[config.mk]
export PLATFORM = ihp-sg13g2
export DESIGN_NAME = rally_ctrl
export DESIGN_NICKNAME = d
export VERILOG_FILES = /design/src/rtl/rally_ctrl.sv
export SDC_FILE = /design/constraint.sdc
export NUM_CORES = 1
export LEC_CHECK = 0
export ABC_AREA = 1
export BUFFER_PORTS_ARGS = -buffer_cell sg13g2_buf_2
export CAP_MARGIN = 20
export CORE_ASPECT_RATIO = 0.8
export CORE_UTILIZATION = 50
export CTS_CLUSTER_SIZE = 7
export DETAILED_ROUTE_END_ITERATION = 8
export PLACE_DENSITY = 0.72
export SLEW_MARGIN = 0
export SYNTH_ARGS = -nofsm -noshare
export SYNTH_HDL_FRONTEND = slang
export SYNTH_SLANG_ARGS = --single-unit
[constraint.sdc]
create_clock -name clk -period 2.4 [get_ports clk]
set_input_delay 0.48 -clock clk [delete_from_list [all_inputs] [get_ports clk]]
set_output_delay 0.48 -clock clk [all_outputs]
set_load 0.02 [all_outputs]
[src/rtl/rally_ctrl.sv]
// Pong game sequencer: serve delay, rally, scoring and game-over detection.
// Optional speed ramp during a rally is enabled by RALLY_CTRL_SPEED_RAMP_EN.
module rally_ctrl #(
    parameter int unsigned WIN_SCORE   = 9,
    parameter int unsigned SERVE_TICKS = 2000,
    parameter int unsigned START_SPEED = 4,
    parameter int unsigned MAX_SPEED   = 15,
    parameter int unsigned RAMP_TICKS  = 4000
) (
    input  logic       clk,
    input  logic       reset,
    input  logic       start,
    input  logic       out_left,
    input  logic       out_right,
    output logic       ball_reset,
    output logic [3:0] speed,
    output logic [3:0] score_l,
    output logic [3:0] score_r,
    output logic       game_over,
    output logic       winner
);

    typedef enum logic [1:0] {IDLE, SERVE, PLAY, OVER} state_t;

    localparam logic [15:0] SERVE_LAST = 16'(SERVE_TICKS - 1);
    localparam logic [3:0]  START_SPD  = 4'(START_SPEED);
    localparam logic [3:0]  WIN_PTS    = 4'(WIN_SCORE);

    state_t      state_q, state_d;
    logic [15:0] tick_q, tick_d;
    logic [3:0]  speed_q, speed_d;
    logic [3:0]  score_l_q, score_l_d;
    logic [3:0]  score_r_q, score_r_d;
    logic        ball_reset_q, ball_reset_d;
    logic        game_over_q, game_over_d;
    logic        winner_q, winner_d;

`ifdef RALLY_CTRL_SPEED_RAMP_EN
    localparam logic [15:0] RAMP_LAST = 16'(RAMP_TICKS - 1);
    localparam logic [3:0]  MAX_SPD   = 4'(MAX_SPEED);

    logic [15:0] ramp_q, ramp_d;

    always_ff @(posedge clk or posedge reset) begin
        if (reset) ramp_q <= '0;
        else       ramp_q <= ramp_d;
    end
`endif

    always_ff @(posedge clk or posedge reset) begin
        if (reset) begin
            state_q      <= IDLE;
            tick_q       <= '0;
            speed_q      <= '0;
            score_l_q    <= '0;
            score_r_q    <= '0;
            ball_reset_q <= 1'b1;
            game_over_q  <= 1'b0;
            winner_q     <= 1'b0;
        end else begin
            state_q      <= state_d;
            tick_q       <= tick_d;
            speed_q      <= speed_d;
            score_l_q    <= score_l_d;
            score_r_q    <= score_r_d;
            ball_reset_q <= ball_reset_d;
            game_over_q  <= game_over_d;
            winner_q     <= winner_d;
        end
    end

    always_comb begin
        state_d     = state_q;
        tick_d      = tick_q;
        speed_d     = speed_q;
        score_l_d   = score_l_q;
        score_r_d   = score_r_q;
        game_over_d = game_over_q;
        winner_d    = winner_q;
`ifdef RALLY_CTRL_SPEED_RAMP_EN
        ramp_d      = ramp_q;
`endif
        case (state_q)
            IDLE, OVER: begin
                if (start) begin
                    state_d     = SERVE;
                    tick_d      = '0;
                    score_l_d   = '0;
                    score_r_d   = '0;
                    game_over_d = 1'b0;
                end
            end
            SERVE: begin
                if (tick_q == SERVE_LAST) begin
                    state_d = PLAY;
                    tick_d  = '0;
                    speed_d = START_SPD;
`ifdef RALLY_CTRL_SPEED_RAMP_EN
                    ramp_d  = '0;
`endif
                end else begin
                    tick_d = tick_q + 16'd1;
                end
            end
            PLAY: begin
                case ({out_left, out_right})
                    2'b10: begin
                        score_r_d = score_r_q + 4'd1;
                        if (score_r_d == WIN_PTS) begin
                            state_d     = OVER;
                            game_over_d = 1'b1;
                            winner_d    = 1'b1;
                        end else begin
                            state_d = SERVE;
                            tick_d  = '0;
                        end
                    end
                    2'b01: begin
                        score_l_d = score_l_q + 4'd1;
                        if (score_l_d == WIN_PTS) begin
                            state_d     = OVER;
                            game_over_d = 1'b1;
                            winner_d    = 1'b0;
                        end else begin
                            state_d = SERVE;
                            tick_d  = '0;
                        end
                    end
                    2'b11: begin
                        state_d = SERVE;
                        tick_d  = '0;
                    end
                    default: begin
`ifdef RALLY_CTRL_SPEED_RAMP_EN
                        if (ramp_q == RAMP_LAST) begin
                            ramp_d = '0;
                            if (speed_q < MAX_SPD) speed_d = speed_q + 4'd1;
                        end else begin
                            ramp_d = ramp_q + 16'd1;
                        end
`endif
                    end
                endcase
            end
            default: state_d = IDLE;
        endcase

        // Ball outputs are registered from the next state so they line up with it.
        ball_reset_d = (state_d != PLAY);
        if (state_d != PLAY) speed_d = '0;
    end

    assign ball_reset = ball_reset_q;
    assign speed      = speed_q;
    assign score_l    = score_l_q;
    assign score_r    = score_r_q;
    assign game_over  = game_over_q;
    assign winner     = winner_q;

endmodule

==> metrics.yaml, run 1 <==
status: "completed"
cts_buffers: 9
powerDensity_mw_per_mm2: 358
end_kind: "register"
hold_path_depth: 2
std_cell_rows: 17
antenna_left: 0
busiest_layer: "Metal2"
clk_latency_ns: 0.22
irDropWorstVdd_mv: 1.80
seq_area_frac_synth: 0.509
crit_required_ns: 2.47
drt_iter0_markers: 71
clock-sinks: 30
arrival_ns: 1.47
cts_setup_buffers: 0
grt_use_metal3: 0.0926
r2r_setup_slack_ns: 1.02
core_area_mm2: 0.00543
syn_area_per_cell_um2: 14.7
fin_worst_skew_ns: 0.00418
nFillCells: 297
place_inst: 215
hold_buffers: 0
grt-ovfl-total: 0
start_util: 0.532
r2r_start: "state_q[1]"
synth_top_cell_by_area: "dfrbpq_1"
cp-start-kind: "input port"
final-seq-area_mm2: 0.00147
drive_gt1_frac: 0.208
cts_max_level: 3
dp_hpwl_um: 3600
worst_slew_pin_slew_ns: 0.308
drcViolationCount: 0
fp.dieW_um: 120
io_buffers: 16
p_leak_nw: 155
drv_fanout: 0
via_per_inst: 5.78
firstDrtPassIters: 4
fin_nets: 231
grt_pass1_vias: 1347
hold_violations: 0
min_from: "game_over"
setup_tns_ns: 0
drv_cap: 0
clockBufferDepth: 2
antenna_found_initial: 0
synth_area_leaders: "dfrbpq_1 51%, nor2_1 7.0%, inv_1 5.8%"
metal4_usage: 0
netlist-cell-type-count: 27
min_to: "game_over"
die_area_mm2: 0.0124
p_total_mw: 1.14
wl_per_cell_um: 20.8
setup_viol: 0
routabilityCongestion: 0.503
metal2_usage: 0.147
yosys_warnings: 1
netlist_area_mm2: 0.00289
cts_resized: 0
synth-main-ff-cell: "dfrbpq_1"
synth_seq_cells: 30
max_freq_mhz: 712
r2r_cells: 11
area_delta_synth_final_pct: 10.1
grt_pass1_wl_um: 7880
die_height_um: 103
period_share: 0.585
cts_tree: "built"
n_antenna_cell: 0
multi_input_area_mm2: 0.00114
cp_max_fo: 8
grt_util_all_layers: 0.0584
num_io_pins: 20
vias: 1307
slew_violations: 0
nWellTaps: 0
final_cells: 226
critical_path_class: "in -> reg"
max_slew_margin: 0.877
cts_root_buf: "buf_4"
preCtsSetupSlack_ns: 0.830
setup_ws_ns: 0.996
clk_pin_slew_ns: 0.04
synth_top_cell_area_share: 0.509
wl_um: 4700
syn_inst: 196
hp-class: "reg -> reg"
period_minus_slack_ns: 1.40
grt_max_degree: 9
whs_ns: 0.295
rr_endpoint: "tick_q[15]"
rsz0062_at_grt: "false"
[area by class of cell]
cell class / instances / share of cell area
Clock buffer: 9 / 0.0411
Tie cell: 3 / 0.00685
Inverter: 36 / 0.0702
Sequential cell: 30 / 0.462
Multi-Input combinational cell: 125 / 0.359
Timing Repair Buffer: 21 / 0.0571
Clock inverter: 2 / 0.00342
[cells in the final DEF, fill, tap and decap left out]
master    count
dfrbpq_1     30
nor4_1        2
nor3_1        8
nand3_1      12
inv_1        33
and2_1        2
a21oi_1      10
xnor2_1       1
a21o_1        2
buf_4         9
nor2b_2       1
buf_2        16
inv_4         2
nor2_2        6
a21oi_2       1
nor2_1       28
buf_1         5
o21ai_1      11
a22oi_1       3
nand3b_1      2
nand4_1       3
nand2_2       4
nand2_1      22
tielo         3
inv_8         1
inv_2         2
nor3_2        5
nor2b_1       2
[report_power, final]
part | switching (mW) | internal (mW) | total [mW]
Sequential | 0.0299 | 0.744 | 0.774
Clock | 0.118 | 0.139 | 0.257
Combinational | 0.0678 | 0.0407 | 0.109
Total | 0.215 | 0.924 | 1.14
[worst max path at each step]
| stage | start | endpoint | slack (ns) | depth (start not counted) |
|---|---|---|---|---|
| finish | out_right | tick_q[9] | 1.0 | 10 |
| global route | out_right | tick_q[9] | 0.87 | 10 |
| CTS | out_right | tick_q[9] | 1.01 | 10 |
| detailed placement | out_right | tick_q[15] | 0.83 | 11 |
| global placement | out_right | tick_q[15] | 0.92 | 11 |
| floorplan | out_right | tick_q[15] | 1.13 | 10 |
[per-stage QoR]
step | instance area (um2) | utilization
CTS | 3180 | 0.586
global placement | 3040 | 0.559
detailed placement | 3040 | 0.559
finish | 3180 | 0.586
global route | 3180 | 0.586
floorplan | 2900 | -
[synth_stat cells, types with 3 or more instances]
cell and number:
o21ai_1 11, nor3_2 5, nand2_1 22, nand2_2 4, a22oi_1 3, buf_1 3, nor2_2 6, inv_1 31
nand4_1 3, nor3_1 8, nor2_1 28, dfrbpq_1 30, a21oi_1 10, nand3_1 12
[worst max-delay path, stage by stage]
cell and delay [ns]:
buf_2 0.06, inv_1 0.04, nor2_1 0.13, nand3_1 0.11, nand2_1 0.09, a21oi_2 0.12, buf_1 0.18, nand2_2 0.08
inv_1 0.04, nor3_1 0.13
[registers in the layout (all words and copies together), names as in the netlist]
signal,cells
winner,1
tick_q,16
score_l,4
ball_reset,1
game_over,1
score_r,4
state_q,2
speed,1
[kinds of logic (layout without fill, tap and decap cells)]
group           count (synthesis)  count (layout)  synth area share
other cells                     1               3           0.00251
flops                          30              30             0.509
buf+inv                        40              68            0.0930
xor+xnor                        1               1           0.00503
simple gates                   97              97             0.299
compound gates                 27              27            0.0911
[metal layers]
metal / part of all wire / wire length [um]
Metal2: 0.54 / 2520
Metal3: 0.44 / 2070
Metal5: 0 / 0
Metal4: 0.024 / 112
Power figures use the tool's default switching activity.
==> run 2, diff against run 1 <==
- PLACE_DENSITY: 0.72 -> 0.75
- clock period: 2.4 -> 1.2 ns (I/O delays scaled with it)
==> metrics.yaml, run 2 (same netlist as run 1, synthesis figures left out) <==
whs_ns: 0.279
std_cell_rows: 17
grt_pass1_vias: 1445
start_util: 0.532
period_share: 1.01
preCtsSetupSlack_ns: 0.0137
layout_common_cells: "33 x inv_1, 28 x dfrbpq_1, 27 x buf_1"
final_common_cell: "inv_1"
p_clk_frac: 0.219
irDropWorstVdd_mv: 4.82
fp.dieW_um: 120
critical_path_class: "reg -> reg"
p_leak_nw: 142
cp_max_fo: 4
cp-start-kind: "register"
p_comb_frac: 0.116
fin_worst_skew_ns: 0.00268
cp_slowest_cell: "dfrbpq_1"
via_per_inst: 5.59
setup_ws_ns: -0.00805
nWellTaps: 0
area_delta_synth_final_pct: 19.0
max_slew_margin: 0.873
violations: "setup timing"
firstDrtPassIters: 4
worst_slew_pin_slew_ns: 0.318
crit_required_ns: 1.30
crit_top_cell: "nor2_2"
io_buffers: 16
clk_latency_ns: 0.22
die_height_um: 103
hp-class: "in -> reg"
slew_violations: 0
vias: 1408
p_switching_uw: 443
drcViolationCount: 0
fin_nets: 257
powerDensity_mw_per_mm2: 676
intPower_mw: 1.88
clockBufferDepth: 2
drv_fanout: 0
antenna_left: 0
n_antenna_cell: 0
swShare: 0.191
setup_viol: 2
end_kind: "register"
drv_cap: 0
wl_um: 4960
cts_root_buf: "buf_4"
wl_per_cell_um: 19.7
p_seq_frac: 0.665
dp_hpwl_um: 3730
cts_max_level: 3
crit_chain: "nand2_2, nor3_2, nand4_1, buf_2, nor2_2, nand2_2, nor3_2, nor2_2, nor2_2"
period_minus_slack_ns: 1.21
regMostFlops: "tick_q"
max_freq_mhz: 828
grt_pass1_wl_um: 7870
critPathTopFamily: "simple AND/OR/NAND/NOR gates"
cts_tree: "built"
grt-ovfl-total: 0
antenna_found_initial: 0
drive_gt1_frac: 0.234
largest_reg_flops: 16
grt_util_all_layers: 0.0596
hold_violations: 0
die_area_mm2: 0.0124
core_area_mm2: 0.00543
cts_buffers: 9
status: "complete, but fails checks"
routabilityCongestion: 0.502
fin_util: 0.633
grt_max_degree: 9
clk_pin_slew_ns: 0.04
hold_buffers: 0
rsz0062_at_grt: "true"
cp_num_buf_inv: 1
slowest_delay_ns: 0.20
drt_iter0_markers: 108
clock-sinks: 30
num_io_pins: 20
arrival_ns: 1.31
-- run 2: cell types whose count changed in the layout (fill, tap and decap cells not counted), sizes merged --
| cell | delta |
|---|---|
| buf | +26 |
-- run 2: worst paths after layout --
check	startpoint	end	slack [ns]	cells past startpoint
min reg2reg	winner	winner	0.29	2
min in group asynchronous	reset	tick_q[4]	0.36	2
min	start	state_q[1]	0.28	4
max	tick_q[1]	tick_q[13]	-0.008	9
max reg2reg	tick_q[1]	tick_q[13]	-0.008	9
max in group asynchronous	reset	tick_q[13]	0.54	3
-- run 2: area by class of cell --
type / instances / area (um2)
Clock buffer: 9 / 131
Clock inverter: 2 / 10.9
Fill cell: 286 / 1990
Inverter: 36 / 223
Multi-Input combinational cell: 125 / 1170
Sequential cell: 30 / 1470
Tie cell: 3 / 21.8
Timing Repair Buffer: 47 / 406
-- run 2: repair_timing --
action	CTS	global route
setup buffers	0	10
resized for setup	1	7
endpoints found under the hold margin	0	0
pin swaps	0	9
setup endpoints to repair	1	13
-- run 2: worst reg2reg max path, stage by stage (launching register included) --
cell and delay [ns]:
dfrbpq_1 0.20, nand2_2 0.07, nor3_2 0.12, nand4_1 0.12, buf_2 0.13, nor2_2 0.11
nand2_2 0.11, nor3_2 0.12, nor2_2 0.07, nor2_2 0.05
-- run 2: routing by layer --
metal / up-vias / routed length [um] / GRT usage
Metal5: - / 0 / 0
Metal2: 631 / 2510 / 0.135
Metal1: 754 / - / -
Metal4: 0 / 99 / 0.000378
Metal3: 23 / 2350 / 0.106
-- run 2: stage by stage --
stage               cell area, um2  TNS (ns)  power (mW)  std cells
finish                        3440   -0.0131        2.32        252
global route                  3440    -0.547        2.43        252
CTS                           3330         0        2.32        242
detailed placement            3190         0        1.80        231
global placement              3190         0        1.80        231
floorplan                     2900         0        1.73        198
-- run 2: power groups by stage --
| stage | registers, mW | clock network (mW) | logic, mW |
|---|---|---|---|
| 2_1_floorplan | 1.55 | 0 | 0.178 |
| 6_report | 1.55 | 0.508 | 0.269 |
| 4_1_cts | 1.55 | 0.531 | 0.246 |
| 3_3_place_gp | 1.56 | 0 | 0.243 |
| 5_1_grt | 1.55 | 0.582 | 0.303 |
| 3_5_place_dp | 1.56 | 0 | 0.247 |
